## config.mk

```make
export PLATFORM = ihp-sg13g2
export DESIGN_NAME = bch3d_128_dec_arb_flat
export DESIGN_NICKNAME = d
export VERILOG_FILES = /design/src/rtl/bch3d_128_dec_arb_if.sv /design/src/rtl/bch3d_128_dec_arb.sv /design/src/flat_wrapper.sv
export SDC_FILE = /design/constraint.sdc
export NUM_CORES = 1
export LEC_CHECK = 0
export ABC_AREA = 1
export BUFFER_PORTS_ARGS = -buffer_cell sg13g2_buf_4
export CAP_MARGIN = 25
export CORE_MARGIN = 20
export CORE_UTILIZATION = 40
export DETAILED_ROUTE_END_ITERATION = 7
export GPL_ROUTABILITY_DRIVEN = 0
export PLACE_DENSITY = 0.67
export SYNTH_ARGS = -nofsm -noshare
export SYNTH_HDL_FRONTEND = slang
export SYNTH_SLANG_ARGS = --single-unit
```

## constraint.sdc

```tcl
create_clock -name clk -period 2.6 [get_ports clk]
set_input_delay 0.26 -clock clk [delete_from_list [all_inputs] [get_ports clk]]
set_output_delay 0.26 -clock clk [all_outputs]
set_load 0.05 [all_outputs]
```

## src/rtl/bch3d_128_dec_arb_if.sv

```systemverilog
// Bus bundle between the BCH decoder arbiter and its neighbours: host read
// path, scrub engine, decoder instance and the statistics/status signals.
//   slave  : arbiter side (takes requests and decoder results, drives grants,
//            responses, decoder issue, counters and proto_err)
//   master : environment side (the opposite directions)
// CNT_W sets the width of corr_cnt/fatal_cnt and must match the arbiter.
interface bch3d_128_dec_arb_if #(
    parameter int unsigned CNT_W = 16
);
    // host requester
    logic         h_req;
    logic [144:0] h_code;
    logic         h_gnt;
    logic         h_rsp_valid;
    logic [127:0] h_rsp_data;
    logic [1:0]   h_rsp_err;
    // scrub requester
    logic         s_req;
    logic [144:0] s_code;
    logic         s_gnt;
    logic         s_rsp_valid;
    logic [127:0] s_rsp_data;
    logic [1:0]   s_rsp_err;
    // decoder
    logic         dec_en;
    logic [144:0] dec_code;
    logic [127:0] dec_data;
    logic         dec_valid;
    logic         dec_err_corr;
    logic         dec_err_detec;
    logic         dec_err_fatal;
    // statistics / status
    logic [CNT_W-1:0] corr_cnt;
    logic [CNT_W-1:0] fatal_cnt;
    logic             cnt_clr;
    logic             proto_err;

    modport slave (
        input  h_req, h_code, s_req, s_code,
        input  dec_data, dec_valid, dec_err_corr, dec_err_detec, dec_err_fatal,
        input  cnt_clr,
        output h_gnt, h_rsp_valid, h_rsp_data, h_rsp_err,
        output s_gnt, s_rsp_valid, s_rsp_data, s_rsp_err,
        output dec_en, dec_code, corr_cnt, fatal_cnt, proto_err
    );

    modport master (
        output h_req, h_code, s_req, s_code,
        output dec_data, dec_valid, dec_err_corr, dec_err_detec, dec_err_fatal,
        output cnt_clr,
        input  h_gnt, h_rsp_valid, h_rsp_data, h_rsp_err,
        input  s_gnt, s_rsp_valid, s_rsp_data, s_rsp_err,
        input  dec_en, dec_code, corr_cnt, fatal_cnt, proto_err
    );
endinterface

```

## src/rtl/bch3d_128_dec_arb.sv

```systemverilog
// Shares one BCH 128/145 decoder between the host read path and the scrubber.
// Arbitrates one codeword per cycle (host priority, scrubber anti-starvation),
// tracks the owner of each in-flight word across DEC_LAT cycles, routes the
// decoded data and error class back to the owner and keeps error statistics.
// Ports:
//   clk    rising-edge clock
//   reset  synchronous active-high reset
//   bus    bch3d_128_dec_arb_if.slave (requests, grants, responses, decoder
//          issue/return, counters, cnt_clr, proto_err)
// Build option: define BCH_ARB_ERR_CNT_EN to build corr_cnt/fatal_cnt; when
// undefined the counters read 0 and cnt_clr is ignored.
module bch3d_128_dec_arb #(
    parameter int unsigned DEC_LAT    = 1,
    parameter int unsigned STARVE_LIM = 8,
    parameter int unsigned CNT_W      = 16
) (
    input  logic                   clk,
    input  logic                   reset,
    bch3d_128_dec_arb_if.slave     bus
);
    localparam int unsigned WAIT_W = 8;
    localparam int unsigned MASK_W = $clog2(DEC_LAT + 2);

    logic [WAIT_W-1:0]  r_wait_cnt;
    logic               w_s_prio;
    logic               w_h_gnt;
    logic               w_s_gnt;
    logic               r_dec_en;
    logic               r_dec_tag;
    logic [144:0]       r_dec_code;
    logic [DEC_LAT-1:0] r_pipe_v;
    logic [DEC_LAT-1:0] r_pipe_tag;
    logic               w_tail_v;
    logic               w_tail_tag;
    logic               w_fire;
    logic [1:0]         w_err;
    logic [MASK_W-1:0]  r_mask_cnt;
    logic               r_proto_err;
    logic               r_h_rsp_valid;
    logic [127:0]       r_h_rsp_data;
    logic [1:0]         r_h_rsp_err;
    logic               r_s_rsp_valid;
    logic [127:0]       r_s_rsp_data;
    logic [1:0]         r_s_rsp_err;

    // Grants depend only on requests and r_wait_cnt.
    assign w_s_prio = (r_wait_cnt == WAIT_W'(STARVE_LIM));
    assign w_h_gnt  = bus.h_req && !(w_s_prio && bus.s_req);
    assign w_s_gnt  = bus.s_req && (!bus.h_req || w_s_prio);

    // Scrubber starvation counter; never passes STARVE_LIM since reaching it forces a grant.
    always_ff @(posedge clk) begin
        if (reset) begin
            r_wait_cnt <= '0;
        end else if (!bus.s_req || w_s_gnt) begin
            r_wait_cnt <= '0;
        end else begin
            r_wait_cnt <= r_wait_cnt + WAIT_W'(1);
        end
    end

    // Decoder issue register; owner tag travels alongside dec_en.
    always_ff @(posedge clk) begin
        if (reset) begin
            r_dec_en   <= 1'b0;
            r_dec_tag  <= 1'b0;
            r_dec_code <= '0;
        end else begin
            r_dec_en <= w_h_gnt || w_s_gnt;
            if (w_s_gnt) begin
                r_dec_code <= bus.s_code;
                r_dec_tag  <= 1'b1;
            end else if (w_h_gnt) begin
                r_dec_code <= bus.h_code;
                r_dec_tag  <= 1'b0;
            end
        end
    end

    // Owner pipeline fed from the issue stage so its tail lines up with dec_valid.
    always_ff @(posedge clk) begin
        if (reset) begin
            r_pipe_v   <= '0;
            r_pipe_tag <= '0;
        end else begin
            r_pipe_v[0]   <= r_dec_en;
            r_pipe_tag[0] <= r_dec_tag;
            for (int i = 1; i < int'(DEC_LAT); i++) begin
                r_pipe_v[i]   <= r_pipe_v[i-1];
                r_pipe_tag[i] <= r_pipe_tag[i-1];
            end
        end
    end

    assign w_tail_v   = r_pipe_v[DEC_LAT-1];
    assign w_tail_tag = r_pipe_tag[DEC_LAT-1];
    assign w_fire     = bus.dec_valid && w_tail_v;

    // Error class, most severe first.
    always_comb begin
        w_err = 2'b00;
        if (bus.dec_err_fatal) begin
            w_err = 2'b11;
        end else if (bus.dec_err_detec && !bus.dec_err_corr) begin
            w_err = 2'b10;
        end else if (bus.dec_err_corr) begin
            w_err = 2'b01;
        end
    end

    // Protocol check; masked while the decoder may still flush pre-reset words.
    always_ff @(posedge clk) begin
        if (reset) begin
            r_mask_cnt  <= MASK_W'(DEC_LAT + 1);
            r_proto_err <= 1'b0;
        end else begin
            if (r_mask_cnt != '0) begin
                r_mask_cnt <= r_mask_cnt - MASK_W'(1);
            end
            if ((bus.dec_valid != w_tail_v) && (r_mask_cnt == '0)) begin
                r_proto_err <= 1'b1;
            end
        end
    end

    // Response routing to the tagged owner.
    always_ff @(posedge clk) begin
        if (reset) begin
            r_h_rsp_valid <= 1'b0;
            r_h_rsp_data  <= '0;
            r_h_rsp_err   <= 2'b00;
            r_s_rsp_valid <= 1'b0;
            r_s_rsp_data  <= '0;
            r_s_rsp_err   <= 2'b00;
        end else begin
            r_h_rsp_valid <= w_fire && !w_tail_tag;
            r_s_rsp_valid <= w_fire && w_tail_tag;
            if (w_fire && !w_tail_tag) begin
                r_h_rsp_data <= bus.dec_data;
                r_h_rsp_err  <= w_err;
            end
            if (w_fire && w_tail_tag) begin
                r_s_rsp_data <= bus.dec_data;
                r_s_rsp_err  <= w_err;
            end
        end
    end

`ifdef BCH_ARB_ERR_CNT_EN
    logic [CNT_W-1:0] r_corr_cnt;
    logic [CNT_W-1:0] r_fatal_cnt;

    // Saturating statistics; clear beats a same-cycle increment.
    always_ff @(posedge clk) begin
        if (reset || bus.cnt_clr) begin
            r_corr_cnt  <= '0;
            r_fatal_cnt <= '0;
        end else if (w_fire) begin
            if ((w_err == 2'b01) && (r_corr_cnt != '1)) begin
                r_corr_cnt <= r_corr_cnt + CNT_W'(1);
            end
            if (w_err[1] && (r_fatal_cnt != '1)) begin
                r_fatal_cnt <= r_fatal_cnt + CNT_W'(1);
            end
        end
    end

    assign bus.corr_cnt  = r_corr_cnt;
    assign bus.fatal_cnt = r_fatal_cnt;
`else
    logic w_unused_ok;
    assign w_unused_ok   = bus.cnt_clr;
    assign bus.corr_cnt  = '0;
    assign bus.fatal_cnt = '0;
`endif

    assign bus.h_gnt       = w_h_gnt;
    assign bus.s_gnt       = w_s_gnt;
    assign bus.dec_en      = r_dec_en;
    assign bus.dec_code    = r_dec_code;
    assign bus.h_rsp_valid = r_h_rsp_valid;
    assign bus.h_rsp_data  = r_h_rsp_data;
    assign bus.h_rsp_err   = r_h_rsp_err;
    assign bus.s_rsp_valid = r_s_rsp_valid;
    assign bus.s_rsp_data  = r_s_rsp_data;
    assign bus.s_rsp_err   = r_s_rsp_err;
    assign bus.proto_err   = r_proto_err;
endmodule

```

## src/flat_wrapper.sv

```systemverilog
// flat-port wrapper written by rule: the top's interface ports become plain ports
module bch3d_128_dec_arb_flat 
#(
    parameter int unsigned DEC_LAT    = 1,
    parameter int unsigned STARVE_LIM = 8,
    parameter int unsigned CNT_W      = 16
)
  (clk, reset, bus_h_req, bus_h_code, bus_s_req, bus_s_code, bus_dec_data, bus_dec_valid, bus_dec_err_corr, bus_dec_err_detec, bus_dec_err_fatal, bus_cnt_clr, bus_h_gnt, bus_h_rsp_valid, bus_h_rsp_data, bus_h_rsp_err, bus_s_gnt, bus_s_rsp_valid, bus_s_rsp_data, bus_s_rsp_err, bus_dec_en, bus_dec_code, bus_corr_cnt, bus_fatal_cnt, bus_proto_err);
  bch3d_128_dec_arb_if #(.CNT_W(CNT_W)) bus_i ();
  input  logic clk;
  input  logic reset;
  input wire logic [$bits(bus_i.h_req)-1:0] bus_h_req;
  input wire logic [$bits(bus_i.h_code)-1:0] bus_h_code;
  input wire logic [$bits(bus_i.s_req)-1:0] bus_s_req;
  input wire logic [$bits(bus_i.s_code)-1:0] bus_s_code;
  input wire logic [$bits(bus_i.dec_data)-1:0] bus_dec_data;
  input wire logic [$bits(bus_i.dec_valid)-1:0] bus_dec_valid;
  input wire logic [$bits(bus_i.dec_err_corr)-1:0] bus_dec_err_corr;
  input wire logic [$bits(bus_i.dec_err_detec)-1:0] bus_dec_err_detec;
  input wire logic [$bits(bus_i.dec_err_fatal)-1:0] bus_dec_err_fatal;
  input wire logic [$bits(bus_i.cnt_clr)-1:0] bus_cnt_clr;
  output wire logic [$bits(bus_i.h_gnt)-1:0] bus_h_gnt;
  output wire logic [$bits(bus_i.h_rsp_valid)-1:0] bus_h_rsp_valid;
  output wire logic [$bits(bus_i.h_rsp_data)-1:0] bus_h_rsp_data;
  output wire logic [$bits(bus_i.h_rsp_err)-1:0] bus_h_rsp_err;
  output wire logic [$bits(bus_i.s_gnt)-1:0] bus_s_gnt;
  output wire logic [$bits(bus_i.s_rsp_valid)-1:0] bus_s_rsp_valid;
  output wire logic [$bits(bus_i.s_rsp_data)-1:0] bus_s_rsp_data;
  output wire logic [$bits(bus_i.s_rsp_err)-1:0] bus_s_rsp_err;
  output wire logic [$bits(bus_i.dec_en)-1:0] bus_dec_en;
  output wire logic [$bits(bus_i.dec_code)-1:0] bus_dec_code;
  output wire logic [$bits(bus_i.corr_cnt)-1:0] bus_corr_cnt;
  output wire logic [$bits(bus_i.fatal_cnt)-1:0] bus_fatal_cnt;
  output wire logic [$bits(bus_i.proto_err)-1:0] bus_proto_err;
  assign bus_i.h_req = bus_h_req;
  assign bus_i.h_code = bus_h_code;
  assign bus_i.s_req = bus_s_req;
  assign bus_i.s_code = bus_s_code;
  assign bus_i.dec_data = bus_dec_data;
  assign bus_i.dec_valid = bus_dec_valid;
  assign bus_i.dec_err_corr = bus_dec_err_corr;
  assign bus_i.dec_err_detec = bus_dec_err_detec;
  assign bus_i.dec_err_fatal = bus_dec_err_fatal;
  assign bus_i.cnt_clr = bus_cnt_clr;
  assign bus_h_gnt = bus_i.h_gnt;
  assign bus_h_rsp_valid = bus_i.h_rsp_valid;
  assign bus_h_rsp_data = bus_i.h_rsp_data;
  assign bus_h_rsp_err = bus_i.h_rsp_err;
  assign bus_s_gnt = bus_i.s_gnt;
  assign bus_s_rsp_valid = bus_i.s_rsp_valid;
  assign bus_s_rsp_data = bus_i.s_rsp_data;
  assign bus_s_rsp_err = bus_i.s_rsp_err;
  assign bus_dec_en = bus_i.dec_en;
  assign bus_dec_code = bus_i.dec_code;
  assign bus_corr_cnt = bus_i.corr_cnt;
  assign bus_fatal_cnt = bus_i.fatal_cnt;
  assign bus_proto_err = bus_i.proto_err;
  bch3d_128_dec_arb #(.DEC_LAT(DEC_LAT), .STARVE_LIM(STARVE_LIM), .CNT_W(CNT_W)) u_core (.clk(clk), .reset(reset), .bus(bus_i));
endmodule
```

==> results of run 1 <==
## state kept, by name (all words and copies together) (netlist names)
| register | cells |
|---|---|
| u_core.bus.h_rsp_data | 128 |
| u_core.r_wait_cnt | 8 |
| u_core.r_dec_tag | 1 |
| u_core.bus.dec_code | 145 |
| u_core.bus.h_rsp_valid | 1 |
| u_core.r_pipe_v | 1 |
| u_core.bus.s_rsp_data | 128 |
| u_core.r_mask_cnt | 2 |
| u_core.r_pipe_tag | 1 |
| u_core.bus.s_rsp_valid | 1 |
| u_core.bus.s_rsp_err | 2 |
| u_core.bus.h_rsp_err | 2 |
| u_core.bus.dec_en | 1 |
| u_core.bus.proto_err | 1 |
## worst reg2reg max path, stage by stage, from the launching register on
cell	delay [ps]
dfrbpq_1	210
nor2_2	60
nor2b_2	80
nand2_2	30
nand2_2	150
nand2_2	160
buf_1	210
buf_1	220
buf_1	220
nand2_1	100
nand3_1	50
nand2_1	50
## path summary, 6_finish.rpt
kind,start,endpoint,depth (start not counted)
worst max register to register,u_core.r_wait_cnt[0],u_core.bus.dec_code[79],11
worst min-delay path,bus_dec_data[85],u_core.bus.s_rsp_data[85],3
worst max-delay path,u_core.r_wait_cnt[0],bus_s_gnt,9
worst min register to register,u_core.r_mask_cnt[0],u_core.r_mask_cnt[0],1
## cell families after synthesis
family / count (synthesis) / share of synthesized area (%)
other cells: 2 / 0.03908
simple gates: 773 / 17.73
flops: 422 / 55.66
buf+inv: 645 / 13.79
compound gates: 523 / 12.78
## through the flow
step           total power [W]  hold WS [ps]  util [%]
2_1_floorplan          0.01037         235.9         -
3_3_place_gp           0.01124         245.7     57.09
3_5_place_dp           0.01127         252.4     57.09
4_1_cts                0.01681         89.39     60.34
5_1_grt                0.01720         93.38     60.34
6_report               0.01677         147.7     60.34
## placed cells by master, fill, tap and decap left out, drive strengths merged
master	count
nand3	291
nor2	19
a21oi	260
a21o	1
nor3	13
dfrbpq	422
o21ai	262
buf	1169
nand4	1
tielo	32
inv	442
nor2b	3
nand2	445
tiehi	422
or2	1
## metal layers
layer,global-route usage (%),wire length (um),vias up
Metal1,-,-,10150
Metal2,26.34,53030,8844
Metal3,21.80,57400,342
Metal4,0.2749,2547,10
Metal5,0,72,-
## final cells by class
| type | count | share of cell area (%) |
|---|---|---|
| tie | 454 | 6.009 |
| multi-input combinational | 1296 | 20.67 |
| clock buffer | 65 | 5.377 |
| timing repair buffer | 1104 | 25.84 |
| sequential | 422 | 37.70 |
| clock inverter | 1 | 0.01324 |
| inverter | 441 | 4.391 |
## power by group through the flow
stage | registers, W | clock network, W | logic, W
2_1_floorplan | 0.00973 | 0 | 0.000637
3_5_place_dp | 0.00932 | 0 | 0.00195
5_1_grt | 0.00926 | 0.00583 | 0.00210
3_3_place_gp | 0.00930 | 0 | 0.00194
4_1_cts | 0.00925 | 0.00561 | 0.00196
6_report | 0.00925 | 0.00555 | 0.00197
==> metrics.yaml, run 1 <==
finalCriticalPeriod_ps: 1798
instances_no_fill: 3783
grt_antenna_before_repair: 0
drt_iter0_drc: 984
cts_buffer_depth: 3
drv_fanout: 0
grt_pass1_vias: 20710
die_area_um2: 118800
dp_hpwl_mm: 97.87
via_per_inst: 5.115
seqCellArea_um2: 20670
relSlewSlack_pct: 76.16
max_freq_ghz: 0.5561
crit_path_top_delay_cell: "dfrbpq_1"
yosysTopAreaCell: "dfrbpq_1"
reg2reg_setup_slack_ps: 930
diodes: 0
cp_cell_sequence: "nor2_2, nor2b_2, nand2_2, nand2_2, nand2_2, buf_2, buf_2, inv_1, buf_4"
multi_input_area_um2: 11330
layout.nets: 4208
syn_inst: 2365
num_tap_cells: 0
cts-buffers-inserted: 62
num_rows: 79
path_clk_slew_ps: 30
clock_power_share_pct: 33.1
power.internal_w: 0.01353
status: "complete, no violations"
setup_tns_ps: 0
cts_tree: "done"
io_pins: 870
cts.sinks: 422
critPathLaunchType: "register"
power.share.combinational_pct: 11.8
cts_root_buf: "buf_16"
cts-resized-gates: 0
yosysMostFrequentCell: "inv_1"
core_um2: 90880
ys_ff_latch: 422
ys_types: 25
hold_buffers: 0
h-tree-depth: 3
cts_setup_buffers: 0
tightest_slew_ps: 597.9
p_switching_w: 0.003236
fillers: 4813
synthesis.area_um2: 37140
postPlaceCellArea_um2: 51880
arrival_ps: 1540
placed_cells: 3717
wl_mm: 113.0
yosys-top-cells-area: "dfrbpq_1 (56%), nand3_1 (7.1%), nand2_1 (6.6%)"
synthFlopType: "dfrbpq_1"
synth.top_cell.area_share_pct: 55.66
critical_path.top_delay_family: "simple AND/OR/NAND/NOR gates"
slew_viol_final: 0
slowest_delay_ps: 200
switching_share_pct: 19.30
p_leak_nw: 2669
ys_seq_area_share_pct: 55.66
hp-class: "in -> reg"
final.setup_skew_ps: 7.576
grt_pass1_wl_mm: 159.7
pwr_density_cell_nw_per_um2: 305.9
grtUsageTotal_pct: 12.01
portBuffers: 836
p_seq_share_pct: 55.1
drt.antenna.violating_nets: 0
clock_latency_ps: 290
wire_per_inst_um: 29.88
die_y_um: 344.7
setup_violations: 0
finalCritPeriodShare_pct: 69.17
path_max_fanout: 8
initial_utilization_pct: 40.87
avgSynthCellArea_um2: 15.71
pre_cts_ws_ps: 675.2
maxCapViolCount: 0
vias: 19350
critPathCaptureType: "output port"
overflow: 0
fin_ws_ps: 801.7
drc_errors: 0
crit_buf_inv: 4
design_area_um2: 54830
drive_gt1_share_pct: 27.36
area_growth_pct: 47.63
crit_top_cell: "nand2_2"
crit_type: "reg -> out"
yosys-top-cells-count: "inv_1 (439), dfrbpq_1 (422), nand2_1 (340)"
cp.required_ps: 2340
die_w_um: 344.7
rsz0062_at_grt: "false"
grt_max_degree: 9
peakVddDrop_v: 0.01068
yosys_warnings: 1
firstDrtPassIters: 4
final_hold_viol_count: 0
Power figures use the tool's default switching activity.
==> run 2: changes to the inputs <==
==> constraint.sdc (replaced) <==
create_clock -name clk -period 1.8 [get_ports clk]
set_input_delay 0.18 -clock clk [delete_from_list [all_inputs] [get_ports clk]]
set_output_delay 0.18 -clock clk [all_outputs]
set_load 0.05 [all_outputs]
==> run 2 against run 1 <==
Net effect:
- first-iteration DRC count rose by 2.8%
- global-route usage rose by 0.068 points
- worst setup slack got worse by 560 ps
- worst hold slack got worse by 77 ps
- clock-buffer cell count did not move
- cell count rose by 0.69%
- combinational power rose by 45%
- sequential power rose by 45%
- clock power rose by 45%
- non-clock buffer count rose by 26
- sequential cell count did not move
- critical endpoint is now u_core.bus.dec_code[20]
- largest power group unchanged
- highest routed layer unchanged
==> metrics.yaml, run 2 (synthesis gave the netlist of run 1 again) <==
status: "complete, no violations"
dp_hpwl_mm: 98.19
p_leak_nw: 2650
grtUsageTotal_pct: 12.08
slowest_delay_ps: 250
crit_top_cell: "nand2_2"
final_hold_viol_count: 0
grt_max_degree: 9
tightest_slew_ps: 375.7
firstDrtPassIters: 5
crit_path_top_delay_cell: "buf_1"
die_area_um2: 118800
die_y_um: 344.7
cts-buffers-inserted: 62
drt.antenna.violating_nets: 0
layout.nets: 4234
crit_type: "reg -> reg"
vias: 19620
pwr_density_cell_nw_per_um2: 440.1
portBuffers: 836
cp_cell_sequence: "nor2_2, nor2b_2, nand2_2, nand2_2, nand2_2, buf_1, buf_1, buf_1, nand2_2, nand3_1, nand2_1"
critPathCaptureType: "register"
cp-startpoint: "u_core.r_wait_cnt[0]"
cp.required_ps: 1970
setup_tns_ps: 0
path_max_fanout: 8
h-tree-depth: 3
hp-class: "in -> reg"
slew_viol_final: 0
grt_pass1_vias: 20800
r2r_start: "u_core.r_wait_cnt[0]"
finalCriticalPeriod_ps: 1554
cts_root_buf: "buf_16"
io_pins: 870
num_rows: 79
crit_buf_inv: 3
path_clk_slew_ps: 30
drv_fanout: 0
hold_start: "bus_dec_data[34]"
critPathLaunchType: "register"
wire_per_inst_um: 29.91
maxCapViolCount: 0
drt_iter0_drc: 1012
grt_pass1_wl_mm: 160.8
cts.sinks: 422
wl_mm: 113.9
die_w_um: 344.7
area_growth_pct: 48.50
instances_no_fill: 3809
initial_utilization_pct: 40.87
fillers: 4826
num_tap_cells: 0
clock_latency_ps: 290
hold_buffers: 0
critical_path.top_delay_family: "buffers and inverters"
final.setup_skew_ps: 6.176
relSlewSlack_pct: 85.01
final_cell_mix: "buf_4 (839), inv_1 (439), dfrbpq_1 (422), tiehi (422), nand2_1 (340)"
cts_buffer_depth: 3
setup_violations: 0
finalCritPeriodShare_pct: 86.31
drc_errors: 0
diodes: 0
max_freq_ghz: 0.6437
drive_gt1_share_pct: 27.57
largest_register_ffs: 145
grt_antenna_before_repair: 0
core_um2: 90880
placed_cells: 3741
peakVddDrop_v: 0.01527
arrival_ps: 1720
overflow: 0
rsz0062_at_grt: "false"
final_common_cell: "buf_4"
cts_tree: "done"
via_per_inst: 5.151
## run 2: per-layer routing
layer   part of all wire (%)  wire length, um  track usage, %  up-vias
Metal3                    50            57490           21.83      374
Metal4                   2.5             2851          0.1214        2
Metal2                    47            53590           26.77     9027
Metal5                0.0035                4               0        -
Metal1                     -                -               -    10220
## run 2: repair_timing
item,CTS,global route
setup buffers,0,2
endpoints found under the setup margin,0,1
resized for setup,0,0
## run 2: stage by stage
| step | hold slack, ps | area (um^2) | util, % | worst slack [ps] | power [W] |
|---|---|---|---|---|---|
| 2_1_floorplan | 235.9 | 40420 | - | 651.3 | 0.01498 |
| 3_3_place_gp | 245.3 | 52190 | 57.43 | 274.1 | 0.01625 |
| 3_5_place_dp | 250.7 | 52190 | 57.43 | 253.6 | 0.01629 |
| 4_1_cts | 11.27 | 55140 | 60.68 | 50.15 | 0.02434 |
| 5_1_grt | 23.74 | 55160 | 60.70 | 98.75 | 0.02493 |
| 6_report | 70.75 | 55160 | 60.70 | 246.4 | 0.02427 |
## run 2: layout make-up
type | instances | area (um^2) | share of cell area [%]
flip-flops and latches | 422 | 20670 | 37.48
repair buffers | 1130 | 14490 | 26.27
multi-input cells | 1296 | 11330 | 20.55
inverters | 441 | 2408 | 4.365
clock inverters | 1 | 7.258 | 0.01316
clock buffers | 65 | 2948 | 5.345
tie cells | 454 | 3295 | 5.974
## run 2: path summary, 6_finish.rpt
path / end / slack [ps] / cells past startpoint
min: u_core.bus.h_rsp_data[34] / 70 / 3
max reg2reg: u_core.bus.dec_code[20] / 250 / 11
min reg2reg: u_core.r_mask_cnt[0] / 260 / 1
max: u_core.bus.dec_code[20] / 250 / 11
## run 2: worst reg2reg max path: cells and delay by family, from the launching register on
family,cells,stage delay [ps]
buffers and inverters,3,650
flip-flops,1,200
AND/OR/NAND/NOR,8,580
## run 2: power by group
part           internal (W)  switching [W]
combinational       0.00112        0.00174
sequential           0.0132       0.000161
clock               0.00525        0.00280
==> run 3: changes to the inputs <==
--- a/config.mk
+++ b/config.mk
@@ -6,7 +6,7 @@
 export NUM_CORES = 1
 export LEC_CHECK = 0
 export ABC_AREA = 1
-export BUFFER_PORTS_ARGS = -buffer_cell sg13g2_buf_4
+export BUFFER_PORTS_ARGS = -buffer_cell sg13g2_buf_2
 export CAP_MARGIN = 25
 export CORE_MARGIN = 20
 export CORE_UTILIZATION = 40
==> run 3 against run 2 <==
Net effect:
- maximum frequency fell by 4.0%
- cell area fell by 8.3%
- worst hold slack got worse by 0.62 ps
- largest cell class unchanged
- global-route usage fell by 0.86 points
- utilization fell by 5.0 points
- non-clock buffer count fell by 7
==> metrics.yaml, run 3 (synthesis gave the netlist of run 1 again) <==
slowest_delay_ps: 260
largest_register_ffs: 145
multi_input_area_um2: 11330
grt_antenna_before_repair: 0
grtUsageTotal_pct: 11.22
utilization_pct: 55.65
p_seq_share_pct: 56.0
final.setup_skew_ps: 7.639
power.internal_w: 0.01920
grt_pass1_vias: 19930
drt_iter0_drc: 891
maxCapViolCount: 0
path_max_fanout: 8
die_area_um2: 118800
hp-class: "in -> reg"
crit_path_top_delay_cell: "buf_1"
core_um2: 90880
critPathLaunchType: "register"
rsz0062_at_grt: "false"
finalCriticalPeriod_ps: 1618
firstDrtPassIters: 4
critPathCaptureType: "output port"
setup_violations: 0
fin_ws_ps: 182.3
cts-buffers-inserted: 62
clock_power_share_pct: 33.6
final_common_cell: "buf_2"
crit_buf_inv: 3
diodes: 0
p_switching_w: 0.004611
overflow: 0
p_leak_nw: 2809
max_freq_ghz: 0.6182
cts_tree: "done"
area_growth_pct: 36.16
power.share.combinational_pct: 10.4
drive_gt1_share_pct: 27.72
setup_tns_ps: 0
crit_top_cell: "nand2_2"
vias: 18980
final_hold_viol_count: 0
initial_utilization_pct: 40.87
path_clk_slew_ps: 30
layout.nets: 4227
num_rows: 79
seqCellArea_um2: 20670
cts_setup_buffers: 0
cts.sinks: 422
switching_share_pct: 19.36
tightest_slew_ps: 419.6
pwr_density_cell_nw_per_um2: 470.9
grt_max_degree: 9
wire_per_inst_um: 28.16
placed_cells: 3736
clock_latency_ps: 290
status: "complete, no violations"
io_pins: 870
portBuffers: 836
crit_type: "reg -> out"
cts_buffer_depth: 3
cts-resized-gates: 0
instances_no_fill: 3802
drv_fanout: 0
finalCritPeriodShare_pct: 89.87
wl_mm: 107.1
pre_cts_ws_ps: 230.6
relSlewSlack_pct: 83.27
num_tap_cells: 0
cp_cell_sequence: "nor2_2, nor2b_2, nand2_2, nand2_2, nand2_2, buf_1, inv_1, buf_2"
cts_root_buf: "buf_16"
dp_hpwl_mm: 91.67
fillers: 5145
drt.antenna.violating_nets: 0
cp.required_ps: 1620
via_per_inst: 4.992
grt_pass1_wl_mm: 148.9
arrival_ps: 1440
die_w_um: 344.7
hold_buffers: 0
h-tree-depth: 3
die_y_um: 344.7
peakVddDrop_v: 0.01073
critical_path.top_delay_family: "buffers and inverters"
drc_errors: 0
slew_viol_final: 0
final_cell_mix: "buf_2 (861), inv_1 (439), dfrbpq_1 (422), tiehi (422), nand2_1 (340)"
run 3: final cells by class:
cell class | count | share of cell area, %
Timing Repair Buffer | 1123 | 19.59
Clock buffer | 65 | 5.830
Multi-Input combinational cell | 1296 | 22.41
Clock inverter | 1 | 0.01435
Inverter | 441 | 4.761
Sequential cell | 422 | 40.88
Tie cell | 454 | 6.515
run 3: path summary, 6_finish.rpt:
| kind | startpoint | to | slack [ps] | cells after the start |
|---|---|---|---|---|
| worst max-delay path | u_core.r_wait_cnt[0] | bus_s_gnt | 180 | 8 |
| worst min-delay path | bus_dec_data[32] | u_core.bus.s_rsp_data[32] | 70 | 3 |
| worst max register to register | u_core.r_wait_cnt[0] | u_core.bus.dec_code[131] | 280 | 10 |
| worst min register to register | u_core.r_mask_cnt[0] | u_core.r_mask_cnt[0] | 250 | 1 |
run 3: worst reg2reg max path, stage delays in order (launching register included):
cell	delay, ps
dfrbpq_1	210
nor2_2	60
nor2b_2	90
nand2_2	30
nand2_2	160
nand2_2	130
buf_1	260
buf_1	290
nand2_2	80
nand3_1	50
nand2_1	50
run 3: power groups by stage:
stage               sequential [W]  clock (W)  combinational [W]
finish                      0.0133    0.00801            0.00247
global placement            0.0134          0            0.00243
detailed placement          0.0134          0            0.00244
CTS                         0.0133    0.00809            0.00245
floorplan                   0.0141          0           0.000921
global route                0.0134    0.00841            0.00266
run 3: through the flow:
stage	hold WS (ps)	area (um^2)	power, W
global placement	245.2	47620	0.01586
global route	14.55	50570	0.02443
finish	70.13	50570	0.02382
floorplan	235.9	40420	0.01498
detailed placement	247.9	47620	0.01588
CTS	4.556	50570	0.02388
run 3: routing by layer:
layer	track usage (%)	wire [um]	part of all wire, %	vias up
Metal2	24.23	49830	47	8446
Metal4	0.2035	2892	2.7	0
Metal1	-	-	-	10210
Metal3	20.72	54350	51	324
Metal5	0	0	0	-
